[config.mk]
export PLATFORM = asap7
export DESIGN_NAME = uart_hex_parser
export DESIGN_NICKNAME = d
export VERILOG_FILES = /design/src/rtl/uart_hex_parser.sv
export SDC_FILE = /design/constraint.sdc
export NUM_CORES = 1
export LEC_CHECK = 0
export BUFFER_PORTS_ARGS = -buffer_cell BUFx2_ASAP7_75t_R
export CAP_MARGIN = 20
export CELL_PAD_IN_SITES_DETAIL_PLACEMENT = 0
export CELL_PAD_IN_SITES_GLOBAL_PLACEMENT = 1
export CORE_MARGIN = 1
export CORE_UTILIZATION = 49
export CORNER = BC
export CTS_CLUSTER_DIAMETER = 8
export DETAILED_ROUTE_END_ITERATION = 7
export PLACE_DENSITY = 0.86
export SLEW_MARGIN = 10
export SYNTH_ARGS = -nofsm -noshare
export SYNTH_HDL_FRONTEND = slang
export SYNTH_SLANG_ARGS = --single-unit
[constraint.sdc]
# times in ps, capacitances in fF
create_clock -name clk -period 470 [get_ports clk]
set_input_delay 23.5 -clock clk [delete_from_list [all_inputs] [get_ports clk]]
set_output_delay 23.5 -clock clk [all_outputs]
set_load 0.5 [all_outputs]
[src/rtl/uart_hex_parser.sv]
// rtl/uart_hex_parser.sv - ASCII hex line parser on the uart RX handshake; UART_HEX_PARSER_ECHO_EN enables byte echo
module uart_hex_parser #(
  parameter int WIDTH = 16
) (
  input  logic             clk,
  input  logic             rst,
  input  logic             rx_ready,
  input  logic [7:0]       rx_byte,
  output logic             rx_read,
  output logic [WIDTH-1:0] hex_val,
  output logic             val_valid,
  output logic             err,
  output logic             tx_start,
  output logic [7:0]       tx_data,
  input  logic             tx_fifo_full
);

  localparam int DIGITS = WIDTH / 4;
  localparam int CW = $clog2(DIGITS + 1);
  localparam logic [CW-1:0] DIGITS_C = CW'(DIGITS);

  typedef enum logic {S_WAIT, S_ACK} state_t;

  state_t           state_q, state_d;
  logic             rx_read_q, rx_read_d;
  logic [WIDTH-1:0] hex_val_q, hex_val_d;
  logic             val_valid_q, val_valid_d;
  logic             err_q, err_d;
  logic [WIDTH-1:0] acc_q, acc_d;
  logic [CW-1:0]    count_q, count_d;
  logic             bad_q, bad_d;

  logic             echo_ok;
  logic             consume;
  logic             is_hex;
  logic [3:0]       nibble;

`ifdef UART_HEX_PARSER_ECHO_EN
  logic       tx_start_q, tx_start_d;
  logic [7:0] tx_data_q, tx_data_d;

  // A byte may only be taken when its echo has room in the TX FIFO
  assign echo_ok = !tx_fifo_full;

  // Echo every consumed byte exactly once, in the cycle after consumption
  always_comb begin
    tx_start_d = consume;
    tx_data_d  = consume ? rx_byte : tx_data_q;
  end

  // Echo registers
  always_ff @(posedge clk or negedge rst) begin
    if (!rst) begin
      tx_start_q <= 1'b0;
      tx_data_q  <= 8'h00;
    end else begin
      tx_start_q <= tx_start_d;
      tx_data_q  <= tx_data_d;
    end
  end

  assign tx_start = tx_start_q;
  assign tx_data  = tx_data_q;
`else
  logic unused_tx_fifo_full;

  assign echo_ok             = 1'b1;
  assign unused_tx_fifo_full = tx_fifo_full;
  assign tx_start            = 1'b0;
  assign tx_data             = 8'h00;
`endif

  assign consume = (state_q == S_WAIT) && rx_ready && !rx_read_q && echo_ok;

  // Decode the incoming byte as an ASCII hex digit
  always_comb begin
    is_hex = 1'b0;
    nibble = 4'h0;
    if (rx_byte >= 8'h30 && rx_byte <= 8'h39) begin
      is_hex = 1'b1;
      nibble = rx_byte[3:0];
    end else if ((rx_byte >= 8'h41 && rx_byte <= 8'h46) ||
                 (rx_byte >= 8'h61 && rx_byte <= 8'h66)) begin
      is_hex = 1'b1;
      nibble = rx_byte[3:0] + 4'd9;
    end
  end

  // Handshake FSM plus line accumulation; pulses default low every cycle
  always_comb begin
    state_d     = state_q;
    rx_read_d   = rx_read_q;
    hex_val_d   = hex_val_q;
    val_valid_d = 1'b0;
    err_d       = 1'b0;
    acc_d       = acc_q;
    count_d     = count_q;
    bad_d       = bad_q;
    case (state_q)
      S_WAIT: begin
        if (consume) begin
          rx_read_d = 1'b1;
          state_d   = S_ACK;
          if (rx_byte == 8'h0D || rx_byte == 8'h0A) begin
            if (bad_q) begin
              err_d = 1'b1;
            end else if (count_q != '0) begin
              hex_val_d   = acc_q;
              val_valid_d = 1'b1;
            end
            acc_d   = '0;
            count_d = '0;
            bad_d   = 1'b0;
          end else if (rx_byte == 8'h20) begin
            // spaces are purely cosmetic separators
          end else if (is_hex) begin
            if (count_q < DIGITS_C) begin
              acc_d   = (acc_q << 4) | WIDTH'(nibble);
              count_d = count_q + CW'(1);
            end else begin
              bad_d = 1'b1;
            end
          end else begin
            bad_d = 1'b1;
          end
        end
      end
      S_ACK: begin
        if (!rx_ready) begin
          rx_read_d = 1'b0;
          state_d   = S_WAIT;
        end
      end
      default: begin
        state_d   = S_WAIT;
        rx_read_d = 1'b0;
      end
    endcase
  end

  // Parser state and registered outputs
  always_ff @(posedge clk or negedge rst) begin
    if (!rst) begin
      state_q     <= S_WAIT;
      rx_read_q   <= 1'b0;
      hex_val_q   <= '0;
      val_valid_q <= 1'b0;
      err_q       <= 1'b0;
      acc_q       <= '0;
      count_q     <= '0;
      bad_q       <= 1'b0;
    end else begin
      state_q     <= state_d;
      rx_read_q   <= rx_read_d;
      hex_val_q   <= hex_val_d;
      val_valid_q <= val_valid_d;
      err_q       <= err_d;
      acc_q       <= acc_d;
      count_q     <= count_d;
      bad_q       <= bad_d;
    end
  end

  assign rx_read   = rx_read_q;
  assign hex_val   = hex_val_q;
  assign val_valid = val_valid_q;
  assign err       = err_q;

endmodule
* After elaboration in Yosys (flattened, before gate mapping) *
Cells that the tools add are included.

word-level totals
  flip-flop bits (word level) = 40
  bits in latches = 0
  memory bits (writable) = 0
  ROM bits = 0
  input port bits = 12
  output and inout port bits = 28
  logic and storage cells = 73
  memories kept = 0

operators by class
  add/subtract/negate cells = 2
  $mul = 0
  div/mod/pow operators = 0
  magnitude comparators = 7
  eq/ne operators = 7
  shift-type cells = 0
  muxes and demuxes = 31
  bitwise gates (word level) = 3
  reduce and logical (&&, ||, !) cells = 15

operators by type and width
  cell                   count
  $mux W16               4
  $mux W1                19
  $eq A8 B4 Y1 const B   2
  $ge A8 B7 Y1 const B   2
  $le A8 B7 Y1 const B   2
  $or A16 B4 Y16         1
  $mux W3                4
  $reduce_and A5 Y1      2
  $eq A8 B6 Y1 const B   1
  $ge A8 B6 Y1 const B   1
  $le A8 B6 Y1 const B   1
  $mux W4                2
  $logic_and A1 B1 Y1    5
  $add A4 B4 Y4 const B  1
  $ne A2 B2 Y1 const B   2
  $pmux W1 S2            2
  $reduce_and A4 Y1      1
  $reduce_bool A2 Y1     2
  $add A3 B1 Y3 const B  1
  $lt A3 B3 Y1 const B   1
  $ne A3 B3 Y1 const B   1
  $reduce_bool A3 Y1     1
  $logic_or A1 B1 Y1     2
  $ne A2 B1 Y1 const B   1
  3 further kinds        4

* Longest topological paths before layout *
Gate-level depths: netlist of run 1.

  word-level depth = 10
  gate-level depth with buffers = 8
  depth with buffers taken out = 5

* Worst setup path before layout of run 1 *
Ideal clock, no wire load.

  kind = flip-flop to flip-flop
  start = register state_q
  end = register hex_val_q[4], in the netlist hex_val[4]
  library setup time = 14.7 ps
  arrival time = 194.6 ps
  required time = 455.3 ps
  setup slack = 260.7 ps
  cell stages (with the launch flop) = 8
  path buffers = 2
  clock period less this slack = 209.3 ps
  cells stage by stage = DFFASRHQNx1 > AND3x1 > OA211x2 > OA211x2 > BUFx2 > BUFx2 > NAND2x1 > OA21x2

on the way
  longest elaborated chain between the ends = 4

ends and longest elaborated chain
  what                              line  text
  start, declared                   24    state_t state_q, state_d;
  start signal, assigned            153   state_q <= state_d;
  $not A1 Y1 (no line) (*)          n/a
  $logic_and A1 B1 Y1 (2 in a row)  73    assign consume = (state_q == S_WAIT) && rx_ready && !rx_read_q && echo_ok;
  $reduce_and A5 Y1 (no line) (*)   n/a
  end signal, assigned              155   hex_val_q <= hex_val_d;
  end, declared                     26    logic [WIDTH-1:0] hex_val_q, hex_val_d;

Mark *: on every way between the ends. The rest lies on a longest branch, timed or not.
A chain may end at the register's enable or synchronous reset.

* Worst setup path after layout of run 1 *
  start = register state_q
  end = register hex_val_q[14], in the netlist hex_val[14]

Same word-level chain as after synthesis.

==> reports/results.txt, run 1 <==
At the worst endpoint, the required time is 497 ps. The floorplan step set the die height to 9.819 um. The tools report the die outline area as 96.41 um2. The tools report the placer congestion estimate as 0.5191.

Most instantiated library cell after synthesis: DFFASRHQNx1_ASAP7_75t_R. The clock network is responsible for 33.8% of the overall power. The first-pass GRT wire length came out at 753 um. The sum of negative setup slack was 0 ps. Counting instances in the post-synthesis netlist gives the leading cell types as 40 x DFFASRHQNx1_ASAP7_75t_R, 31 x INVx1_ASAP7_75t_R, 24 x OA21x2_ASAP7_75t_R. The startpoint identified for the worst register-to-register timing path is state_q$_DFF_PN0_.

Prevailing post-synth register cell: DFFASRHQNx1_ASAP7_75t_R. Counting along the longest clock path gives a buffer depth of 2. The via count of the first global-routing pass was 1,760. Measured along the x axis, the die boundary spans 9.819 um.

In this run the tool buffered the top-level ports with 29 buffer cells. Kind of critical path: flip-flop to flip-flop. For this design the static power due to leakage is 0.01883 uW.

The number of cells produced by synthesis came out at 199. The tools report the post-route antenna net violation count as 0. Once the floorplan was initialized, standard cells occupied 50.97% of the core. A synthesized cell averages 0.1506 um2. The synthesized cell area is 29.96 um2.

The core region is 58.79 um2. The antenna diode count is 0, and the peak supply drop is 0.001323 V. In the finished design, the share of the clock period the worst path needs comes to 48.42%. 40 I/O pins were placed.

Internal power comes to 140.4 uW. The cell sitting at the root of the clock tree is a BUFx2_ASAP7_75t_R. Dividing the detail-routed wire length by the instance count gives 1.402 um.

The HPWL after detailed placement is 338.7 um, and the worst reg-to-reg path cell count is 5. At the pin with the least slew margin, the transition time is 132.3 ps. The share of power burned in combinational logic was 14.4%; the clock net sink count was 40.

After detailed routing, the total wire length is 450 um. The run finished with clean final reports. The synthesized design contains 40 register bits. CTS buffer count: 5. The relative area change from synthesis to final layout is 15.72%.

After clock tree synthesis, the repair step resized 0 gates. At the worst endpoint, the arrival time is 254 ps. The clock input transition at the sequential cells of the worst setup and hold paths was 26 ps; the M2 routed wirelength after detailed routing was 166 um. The worst relative slew slack is 58.65%, and the number of endpoints failing setup at the final stage is 0. The H-tree level count came out at 2. Summing the sequential cell areas from Yosys gives 50.61% of the chip area.

The fraction of layout instances using a drive strength above 1 was 29.81%. The worst register-to-register path ends at hex_val[14]$_DFFE_PN0P_. The tools report the number of cell rows as 28.

Setup repair after global routing left no endpoint under its margin. The number of different library cells used by synthesis comes to 30. For the finished layout, the period the worst path requires is 227.6 ps. Dividing the detail-routed via count by the number of cells gives 5.963. The proportion of register bits with asynchronous set or reset after synthesis came out at 100.0%.

The run gives 1,914 as the count of vias placed by the detailed router. Along the worst path, the maximum fanout reaches 33. Entering global routing, the biggest net connects 41 pins.

For the slack of the worst reg-to-reg path, the log shows 242 ps. Kind of launch point of the worst setup path: a flip-flop. TritonCTS built the clock tree. The power density normalized to cell area is 5944 nW/um2, and the count of max-cap constraint violations is 0.

Summed over all nets, wire length on M4 after detailed routing comes to 40 um. Of the total power, registers draw 51.8%. For this run, the total global-route usage over all layers was measured as 5.907%.

Clock skew on the completed layout was measured at 3.195 ps. Based on the critical path, the design can be clocked at up to 4394 MHz. The number of nets in the layout was 276; the total congestion overflow was 0.

The first routing iteration left 33 violations. The routed design uses 222 um of M3 wire. The final number of hold-violating endpoints came out at 0.

The worst setup path is captured at a flip-flop. By area the synthesized netlist is led by DFFASRHQNx1_ASAP7_75t_R 51%, OA21x2_ASAP7_75t_R 8.2%, OAI22x1_ASAP7_75t_R 6.3%. The logs give 65.65 uW for the net switching power and 39 ps for the insertion delay of the later-clocked pin in the worst-skew pair. The first detailed-routing pass took 3 iterations. Of the post-synthesis cell area, the dominant cell type holds 50.61%. The tools report the count of warnings emitted by yosys as 1.

Worst hold path class: input pin to async pin. Of all cell types, the one taking the most synthesized area is DFFASRHQNx1_ASAP7_75t_R. Cells fill 58.98% of the core in the end.

The switching part of the total power works out to 31.86%. The total DRC errors in the routed layout is 0. The final number of max-transition violations is 0.
## routing by layer
layer | track usage (%) | part of all wire (%) | vias to the layer above
M1 | - | - | 738
M2 | 13.05 | 37 | 1037
M3 | 11.43 | 49 | 110
M4 | 2.164 | 8.9 | 29
M5 | 2.385 | 4.4 | 0
M6 | 0 | 0 | 0
M7 | 0 | 0 | -
## through the flow
step / hold slack [ps] / setup WS (ps) / power, uW / instance area [um2] / std cells
CTS: 4.574 / 244.7 / 207.7 / 34.67 / 321
finish: 0.9690 / 242.4 / 206.1 / 34.67 / 321
detailed placement: 38.83 / 249.3 / 139.3 / 33.90 / 312
floorplan: 6.597 / 260.7 / 133.5 / 32.02 / 246
global route: 4.908 / 235.7 / 212.7 / 34.67 / 321
global placement: 38.45 / 251.3 / 138.9 / 33.90 / 312
## registers in the layout, summed over array words and instances (netlist names)
register	cells
val_valid	1
rx_read	1
count_q	3
bad_q	1
err	1
hex_val	16
acc_q	16
state_q	1
## power by group through the flow
stage	sequential [uW]	clock (uW)	combinational (uW)
6_report	107	69.7	29.7
4_1_cts	107	71.3	29.7
5_1_grt	107	74.0	31.6
2_1_floorplan	109	0	24.6
3_3_place_gp	110	0	29.1
3_5_place_dp	110	0	29.4
## critical path, stage by stage (launching register included)
cell and delay [ps]:
DFFASRHQNx1_ASAP7_75t_R 52, AND3x1_ASAP7_75t_R 25, OA211x2_ASAP7_75t_R 29, OA211x2_ASAP7_75t_R 62, NAND2x1_ASAP7_75t_R 20, OA21x2_ASAP7_75t_R 18
## cells by family after synthesis
logic type / share of synthesized area [%]
buf+inv: 10.75
flops: 50.61
other cells: 0.2920
fa+ha+maj: 0.4380
compound gates: 22.68
simple gates: 15.23
## cell type report
type                            instances  area (um2)
Tap cell                               56       1.633
Clock inverter                          1     0.08748
Sequential cell                        40       15.16
Tie cell                               49       2.143
Clock buffer                            7      0.6124
Inverter                               31       1.356
Multi-Input combinational cell        107       11.49
Timing Repair Buffer                   30       2.187
Fill cell                             344       24.12
## how the worst max path moves through the flow
| stage | startpoint | slack [ps] | cells after the start | endpoint |
|---|---|---|---|---|
| 2_1_floorplan | state_q$_DFF_PN0_ | 261 | 7 | hex_val[4]$_DFFE_PN0P_ |
| 3_3_place_gp | state_q$_DFF_PN0_ | 251 | 5 | hex_val[3]$_DFFE_PN0P_ |
| 3_5_place_dp | state_q$_DFF_PN0_ | 249 | 5 | hex_val[12]$_DFFE_PN0P_ |
| 4_1_cts | state_q$_DFF_PN0_ | 245 | 5 | hex_val[3]$_DFFE_PN0P_ |
| 5_1_grt | state_q$_DFF_PN0_ | 236 | 5 | hex_val[14]$_DFFE_PN0P_ |
| 6_report | state_q$_DFF_PN0_ | 242 | 5 | hex_val[14]$_DFFE_PN0P_ |
## placed cells by master (no fill, tap or decap), types with 2 or more instances in the layout
| cell type | synthesis | layout |
|---|---|---|
| AND2x2_ASAP7_75t_R | 4 | 4 |
| OAI22x1_ASAP7_75t_R | 13 | 13 |
| INVx1_ASAP7_75t_R | 31 | 31 |
| OA211x2_ASAP7_75t_R | 5 | 5 |
| BUFx2_ASAP7_75t_R | 14 | 36 |
| AND3x1_ASAP7_75t_R | 6 | 6 |
| AO21x1_ASAP7_75t_R | 5 | 5 |
| OA21x2_ASAP7_75t_R | 24 | 24 |
| AOI22x1_ASAP7_75t_R | 3 | 3 |
| AND4x1_ASAP7_75t_R | 2 | 2 |
| AOI21x1_ASAP7_75t_R | 2 | 2 |
| NOR2x1_ASAP7_75t_R | 3 | 3 |
| NAND2x1_ASAP7_75t_R | 19 | 19 |
| TIEHIx1_ASAP7_75t_R | 1 | 40 |
| OAI21x1_ASAP7_75t_R | 4 | 4 |
| OR3x1_ASAP7_75t_R | 3 | 3 |
| TIELOx1_ASAP7_75t_R | 1 | 9 |
| OR3x2_ASAP7_75t_R | 2 | 2 |
| DFFASRHQNx1_ASAP7_75t_R | 40 | 40 |
| OR4x1_ASAP7_75t_R | 3 | 3 |
| AND4x2_ASAP7_75t_R | 2 | 2 |
## repair_timing
action / in CTS / in global routing
hold buffers: 1 / 0
setup buffers: 0 / 0
endpoints found under the hold margin: 1 / 0
(Power assumes the default switching activity.)
==> run 2, diff against run 1 <==
Settings changed: ABC_AREA set to 1, CORE_UTILIZATION 49 to 46, PLACE_DENSITY 0.86 to 0.81.
Clock period 470 ps to 210 ps, I/O delays scaled along.
==> run 2 against run 1 <==
  * Total power rose to 2.6 times the previous value
  * Hold slack better by 1.9 ps
  * Synthesized cell count up 35%
  * Largest cell class is now multi-input combinational cells
  * Critical path type unchanged
  * Largest power group unchanged
  * Fmax up 22%
==> reports/results.txt, run 2 <==
The most instantiated library cell after synthesis was INVx1_ASAP7_75t_R. The count of warnings emitted by yosys is 1 (unchanged), and the effective utilization at floorplan is 46.88% (-4.1 points). The area of the core is 79.87 um2 (+36%). For the count of vias placed by the detailed router, the log shows 2,186 (+14%).

The library cell used most frequently in the layout, excluding fill and tap cells, is INVx1_ASAP7_75t_R. The count of TritonRoute iterations in the first routing pass is 2 (-1), and the global-route total usage across every layer is 5.796% (-0.11 points). The signal on the critical path passes through AND3x1, OAI21x1, AOI21x1, BUFx6f, NAND2x1, NAND2x1.

The die boundary height is 11.02 um (+12%), and the die outline area is 121.5 um2 (+26%). For the number of cells produced by synthesis, the log shows 268 (+35%). The transition at the pin with the smallest max-transition slack was 134.4 ps (+2.086 ps); the relative area change from synthesis to final layout was 13.44%. The tools report the pin count of the biggest net entering global routing as 41 (unchanged).

The kind of launch point of the worst setup path is a flip-flop. The width of the chip was 11.02 um (+12%). For the placed cell count, the log shows 395 (+27%). Fmax: 5351 MHz (+22%).

On the critical path, the stage with the largest delay is an instance of DFFASRHQNx1_ASAP7_75t_R. The I/O pin total was 40 (unchanged); the clock input transition at the sequential cells of the worst setup and hold paths was 27 ps (about the same). Sorting the synthesized cells by how often they occur yields 46 x INVx1_ASAP7_75t_R, 41 x OAI21x1_ASAP7_75t_R, 40 x DFFASRHQNx1_ASAP7_75t_R.

For the CTS buffer count, the log shows 5 (unchanged). The peak supply drop was 0.003285 V (+150%). The run gives 37.44 um2 (+25%) as the synthesized cell area.

Root buffer selected by CTS: BUFx2_ASAP7_75t_R. The most used flip-flop cell after synthesis is DFFASRHQNx1_ASAP7_75t_R. The final number of max-transition violations is 0 (unchanged), and the wire length after detailed routing is 537 um (+19%). The number of library cell types mapped by synthesis was 30 (unchanged); the worst relative slew slack was 57.99% (-0.65 points).

The H-tree level count was 2 (unchanged); the number of cell rows was 33 (+18%). Final standard cell count with taps included and fillers excluded: 407 (+27%). The number of input and output port buffers inserted works out to 29 (unchanged). The start point of the critical path was state_q$_DFF_PN0_.

Yosys attributes the largest share of cell area to DFFASRHQNx1_ASAP7_75t_R 40%, OAI21x1_ASAP7_75t_R 13%, NAND2x1_ASAP7_75t_R 9.1%. The number of setup buffers added after CTS is 0 (unchanged), and the insertion delay of the later-clocked pin in the worst-skew pair is 39 ps (about the same). Leaving out fill and tap cells, the most frequent cells in the layout are 46 x INVx1_ASAP7_75t_R, 41 x OAI21x1_ASAP7_75t_R, 40 x DFFASRHQNx1_ASAP7_75t_R, 40 x TIEHIx1_ASAP7_75t_R, 40 x BUFx2_ASAP7_75t_R. Number of nets in the layout: 352 (+28%). The cell leakage power was 0.02376 uW (+26%). The startpoint of the worst-slack reg-to-reg timing path is state_q$_DFF_PN0_.

The power density normalized to cell area works out to 12,380 nW/um2 (+110%). The post-route clock period utilization was 89.00% (+41 points). Library cell with the largest summed area after synthesis: DFFASRHQNx1_ASAP7_75t_R.

Counting stages on the worst path, the most repeated cell is NAND2x1_ASAP7_75t_R. The final worst-path setup slack is 23.11 ps (-219.3 ps). Number of endpoints failing setup at the final stage: 0 (unchanged). The post-route antenna net violation count came out at 0 (unchanged).

Data arrival time of the worst path: 212 ps (-42 ps). The data required time of the worst path came out at 235 ps (-261 ps). Fraction of layout instances using a drive strength above 1: 24.63% (-5.2 points). The worst setup path is of the flip-flop to flip-flop kind. Setup repair after global routing left no endpoint under its margin. The total congestion overflow is 0 (unchanged). The final setup skew is 3.571 ps (+0.3766 ps), and the via-per-instance ratio is 5.371 (-9.9%). The run gives 0 (unchanged) as the count of max-cap constraint violations. The worst hold path belongs to the class input pin to async pin. For the total DRC errors in the routed layout, the log shows 0 (unchanged).

The flow ran to the end, and the final reports show no timing, DRC or antenna violations. For the via count of the first global-routing pass, the log shows 2,137 (+21%). Post-layout total power: 525.7 uW (+160%).

The final critical path time including I/O delays and setup came out at 186.9 ps (-40.67 ps). The mean cell area of the mapped netlist came out at 0.1397 um2 (-7.2%). The worst slack after detailed placement came out at 28.49 ps (-220.8 ps).

The highest fanout seen on the critical path is 19 (-42%), and the sequential fraction of the synthesis area is 40.50% (-10 points). The tools report the sum of negative setup slack as 0 ps (unchanged). The routed wire length per instance is 1.319 um (-5.9%), and the highest cell delay on the worst timing path is 51 ps (-11 ps). The final number of hold-violating endpoints is 0 (unchanged), and the final-layout worst hold slack is 2.874 ps (+1.905 ps). The number of DRC markers in iteration 0 is 31 (-6.1%). The tools report the placer congestion estimate as 0.5315 (+2.4%). The run gives 0 (unchanged) as the post-cts gate resize count. STA classifies the critical path endpoint as a flip-flop. The run gives 922 um (+22%) as the first-pass GRT wire length. The area fraction of the dominant cell type after synthesis is 40.50% (-10 points), and the maximum buffer depth of the clock tree is 2 (unchanged).

TritonCTS built the clock tree. For the clock net sink count, the log shows 40 (unchanged). The total of flip-flops plus latches after synthesis came out at 40 (unchanged). The proportion of register bits with asynchronous set or reset after synthesis was 100.0% (unchanged). The antenna diode count came out at 0 (unchanged). HPWL after detailed placement: 397 um (+17%).
==> run 2: cell count changes after synthesis, moves of 4 or more <==
cell,change
OA21x2_ASAP7_75t_R,-23
OAI21x1_ASAP7_75t_R,+37
BUFx12f_ASAP7_75t_R,+4
NOR2x1_ASAP7_75t_R,+18
BUFx2_ASAP7_75t_R,-4
OA211x2_ASAP7_75t_R,-5
NAND2x2_ASAP7_75t_R,+19
NAND2x1_ASAP7_75t_R,+20
OAI22x1_ASAP7_75t_R,-12
INVx1_ASAP7_75t_R,+15
BUFx3_ASAP7_75t_R,+4
==> run 2: worst max-delay path: cells and delay by family (launching register included) <==
family | cells | cell delay (ps)
simple gates | 3 | 53
flops | 1 | 51
compound gates | 2 | 32
buf+inv | 1 | 24
==> run 2: logic make-up after synthesis <==
group	Yosys count	synth area share, %
simple gates	98	28.08
buf+inv	73	14.33
compound gates	53	16.08
flops	40	40.50
other cells	2	0.2336
xor+xnor	1	0.4283
fa+ha+maj	1	0.3505
==> run 2: path summary, 6_finish.rpt <==
kind / depth (start not counted) / to / slack (ps)
max in group asynchronous: 2 / val_valid$_DFF_PN0_ / 178
hold / removal: 2 / hex_val[6]$_DFFE_PN0P_ / 3
hold reg to reg: 1 / hex_val[11]$_DFFE_PN0P_ / 38
min in group clk: 4 / acc_q[3]$_DFFE_PN0P_ / 7
setup reg to reg: 6 / acc_q[4]$_DFFE_PN0P_ / 23
setup / recovery: 6 / acc_q[4]$_DFFE_PN0P_ / 23
==> run 2: layout make-up <==
cell class                 instances  area, um2
sequential                        40      15.16
timing repair buffer              42      3.426
multi-input combinational        153      16.83
clock buffer                       8     0.6853
tie                               49      2.143
fill                             490      37.40
inverter                          49      2.304
tap                               66      1.925
==> run 2: per-stage QoR <==
step | cell area (um2) | utilization, %
after floorplan | 39.50 | -
after global placement | 41.49 | 51.95
after detailed placement | 41.49 | 51.95
after CTS | 42.40 | 53.09
after global routing | 42.47 | 53.18
final | 42.47 | 53.18
==> run 2: power by group <==
group          internal (uW)  switching [uW]  leakage (uW)
logic                   46.9            81.4        0.0188
clock network           65.6            90.8      0.000457
registers                227            14.3       0.00455
total                    339             186        0.0238
==> run 2: what timing repair did <==
action | in CTS | in global routing
endpoints found under the hold margin | 38 | 1
setup endpoints to repair | 0 | 0
hold buffers | 3 | 1
==> run 2: layer usage <==
layer / up-vias / wire, um / global-route usage (%)
M1: 890 / - / -
M2: 1192 / 210 / 12.63
M3: 81 / 265 / 11.73
M4: 23 / 39 / 1.807
M5: 0 / 21 / 2.184
M6: 0 / 0 / 0
M7: - / 0 / 0
==> run 3, diff against run 2 <==
Settings changed: PLACE_DENSITY 0.81 to 0.83, RECOVER_POWER set to 25.
==> run 3 against run 2 <==
  * The flow now finishes with violations (negative hold slack)
  * Core utilization fell by 0.60 points
  * Cell count decreased by 1.2%
  * Combinational power about the same
  * Die area unchanged
  * Wire length unchanged
  * Count of clock-buffer cells in the layout is 1 lower
  * Setup slack better by 2.1 ps
  * Total power grew 2.0%
  * Critical path type unchanged
  * Largest power group unchanged
  * Highest routed layer unchanged
==> reports/results.txt, run 3 (synthesis gave the netlist of run 2 again) <==
The flow ran to the end, but the final reports show violations. The final reports fail on negative hold slack. The antenna diode count was 0 (unchanged).

The total DRC errors in the routed layout came out at 0 (unchanged). The tools report the peak supply drop as 0.003355 V (+2.1%). The detailed-routed wire length on M3 was 277 um (+4.5%); the die outline area was 121.5 um2 (unchanged). The post-route clock period utilization came out at 88.01% (-0.99 points).

The tools report the clock net sink count as 40 (unchanged). The sum of negative setup slack is 0 ps (unchanged). TritonCTS built the clock tree. The worst reg-to-reg path cell count is 5 (-1), and the final number of hold-violating endpoints is 4 (+4). The length of routed M4 wiring is 39 um (unchanged), and the CTS buffer count is 5 (unchanged). The transition at the pin with the smallest max-transition slack was 144.5 ps (+10.12 ps); the via-per-instance ratio was 5.403 (+0.60%). Placer congestion estimate: 0.5098 (-4.1%). The run gives 2 (unchanged) as the maximum buffer depth of the clock tree.

The tools report the post-route antenna net violation count as 0 (unchanged). For the effective utilization at floorplan, the log shows 46.88% (unchanged). The top cell types in the final layout, fill and taps aside, are 46 x INVx1_ASAP7_75t_R, 41 x OAI21x1_ASAP7_75t_R, 40 x DFFASRHQNx1_ASAP7_75t_R, 40 x TIEHIx1_ASAP7_75t_R, 39 x NAND2x1_ASAP7_75t_R. The I/O pin total was 40 (unchanged); the cell leakage power was 0.02313 uW (-2.6%). The clock input transition at the sequential cells of the worst setup and hold paths is 26 ps (about the same). Post-layout total power: 536.1 uW (+2.0%). The fraction of layout instances using a drive strength above 1 is 23.51% (-1.1 points), and the global-route total usage across every layer is 5.745% (-0.051 points). The final number of max-transition violations is 0 (unchanged).

The run gives 54.83% (-3.2 points) as the worst relative slew slack. The logs give 537 um (unchanged) for the wire length after detailed routing and 391 (-1.0%) for the placed cell count. For the number of setup buffers added after CTS, the log shows 0 (unchanged). The M2 routed wirelength after detailed routing came out at 199 um (-5.2%).

The die boundary height is 11.02 um (unchanged), and the HPWL after detailed placement is 388.3 um (-2.2%). The run gives 0 (unchanged) as the post-cts gate resize count. The run gives 2 (unchanged) as the count of TritonRoute iterations in the first routing pass. STA classifies the critical path startpoint as a flip-flop. For the data required time of the worst path, the log shows 235 ps (about the same). The routed wire length per instance is 1.336 um (+1.2%), and the first-pass GRT wire length is 929 um (+0.76%). The run gives 70 (+130%) as the number of DRC markers in iteration 0.

The power density normalized to cell area was 12,770 nW/um2 (+3.1%). The cell sitting at the root of the clock tree is a BUFx2_ASAP7_75t_R. For the H-tree level count, the log shows 2 (unchanged). The tools report the fmax as 5411 MHz (+1.1%).

The post-route core utilization is 52.57% (-0.60 points), and the highest fanout seen on the critical path is 32 (+13). For the area of the core, the log shows 79.87 um2 (unchanged). The final standard cell count with taps included and fillers excluded was 402 (-1.2%); the final critical path time including I/O delays and setup was 184.8 ps (-2.070 ps). The via count of the first global-routing pass was 2,150 (+0.61%).

The final-layout worst hold slack was -3.955 ps (-6.829 ps). The run gives 0 (unchanged) as the count of max-cap constraint violations. The run gives 0 (unchanged) as the number of endpoints failing setup at the final stage.

The run gives 347 (-1.4%) as the number of nets in the layout. The area growth from synthesis to layout is 12.15%. The count of vias placed by the detailed router is 2,172 (-0.64%), and the width of the chip is 11.02 um (unchanged).

The run gives 41 (unchanged) as the pin count of the biggest net entering global routing. The number of cell rows is 33 (unchanged). The endpoint type of the worst setup path was a flip-flop. The kind of critical path is flip-flop to flip-flop. Setup repair after global routing left no endpoint under its margin.

The number of input and output port buffers inserted is 29 (unchanged). The final setup skew is 3.200 ps (-0.3717 ps). The tightest min-delay check is of the input pin to async pin type. Leaving out fill and tap cells, the most frequent cell in the layout is INVx1_ASAP7_75t_R. For the total congestion overflow, the log shows 0 (unchanged). The data arrival time of the worst path is 210 ps (-2 ps), and the number of fill cells in the layout is 446 (-9.0%). For the insertion delay of the later-clocked pin in the worst-skew pair, the log shows 39 ps (about the same).
## run 3: cell types whose count changed in the layout (fill, tap and decap cells not counted)
cell,change
BUFx2_ASAP7_75t_R,-2
BUFx3_ASAP7_75t_R,-2
BUFx6f_ASAP7_75t_R,-2
BUFx12_ASAP7_75t_R,+1
BUFx8_ASAP7_75t_R,-1
INVx3_ASAP7_75t_R,+1
## run 3: power breakdown
part	internal, uW	switching (uW)	total [uW]
clock	73.2	94.7	168
combinational	45.5	81.5	127
sequential	227	14.4	241
## run 3: per-layer routing
| layer | part of all wire [%] | vias to the layer above | global-route usage (%) |
|---|---|---|---|
| M1 | - | 880 | - |
| M2 | 37 | 1181 | 12.06 |
| M3 | 52 | 90 | 12.04 |
| M4 | 7.3 | 21 | 1.741 |
| M5 | 3.9 | 0 | 2.184 |
| M6 | 0 | 0 | 0 |
| M7 | 0 | - | 0 |
## run 3: repair_timing
action | in CTS | in global routing
hold buffers | 3 | 0
endpoints found under the setup margin | 0 | 0
hold endpoints to repair | 42 | 0
## run 3: final timing paths
check                                       start                endpoint  slack [ps]
setup / recovery                state_q$_DFF_PN0_  hex_val[7]$_DFFE_PN0P_          25
hold / removal                                rst  hex_val[5]$_DFFE_PN0P_          -4
setup reg to reg                state_q$_DFF_PN0_  hex_val[7]$_DFFE_PN0P_          25
hold reg to reg            hex_val[1]$_DFFE_PN0P_  hex_val[1]$_DFFE_PN0P_          38
max in group asynchronous                     rst  hex_val[1]$_DFFE_PN0P_         176
min in group clk                       rx_byte[3]    acc_q[3]$_DFFE_PN0P_           7
## run 3: cell type report
cell class              count  area (um2)  share of cell area (%)
clock buffers               7      0.6707                   1.597
clock inverters             1     0.07290                  0.1736
inverters                  49       2.304                   5.486
multi-input cells         153       16.83                   40.07
flip-flops and latches     40       15.16                   36.11
well taps                  66       1.925                   4.583
tie cells                  49       2.143                   5.104
repair buffers             37       2.887                   6.875
## run 3: stage by stage
step,cell area (um2),setup slack (ps)
floorplan,39.50,39.23
global placement,41.03,26.68
detailed placement,41.03,24.30
CTS,41.99,27.32
global route,41.99,19.59
finish,41.99,25.18
## run 3: worst max-delay path, cell delays in order, from the launching register on
cell and delay (ps):
DFFASRHQNx1_ASAP7_75t_R 51, AND3x1_ASAP7_75t_R 32, AND2x2_ASAP7_75t_R 21, AND2x4_ASAP7_75t_R 36, NAND2x1_ASAP7_75t_R 16, OAI21x1_ASAP7_75t_R 8
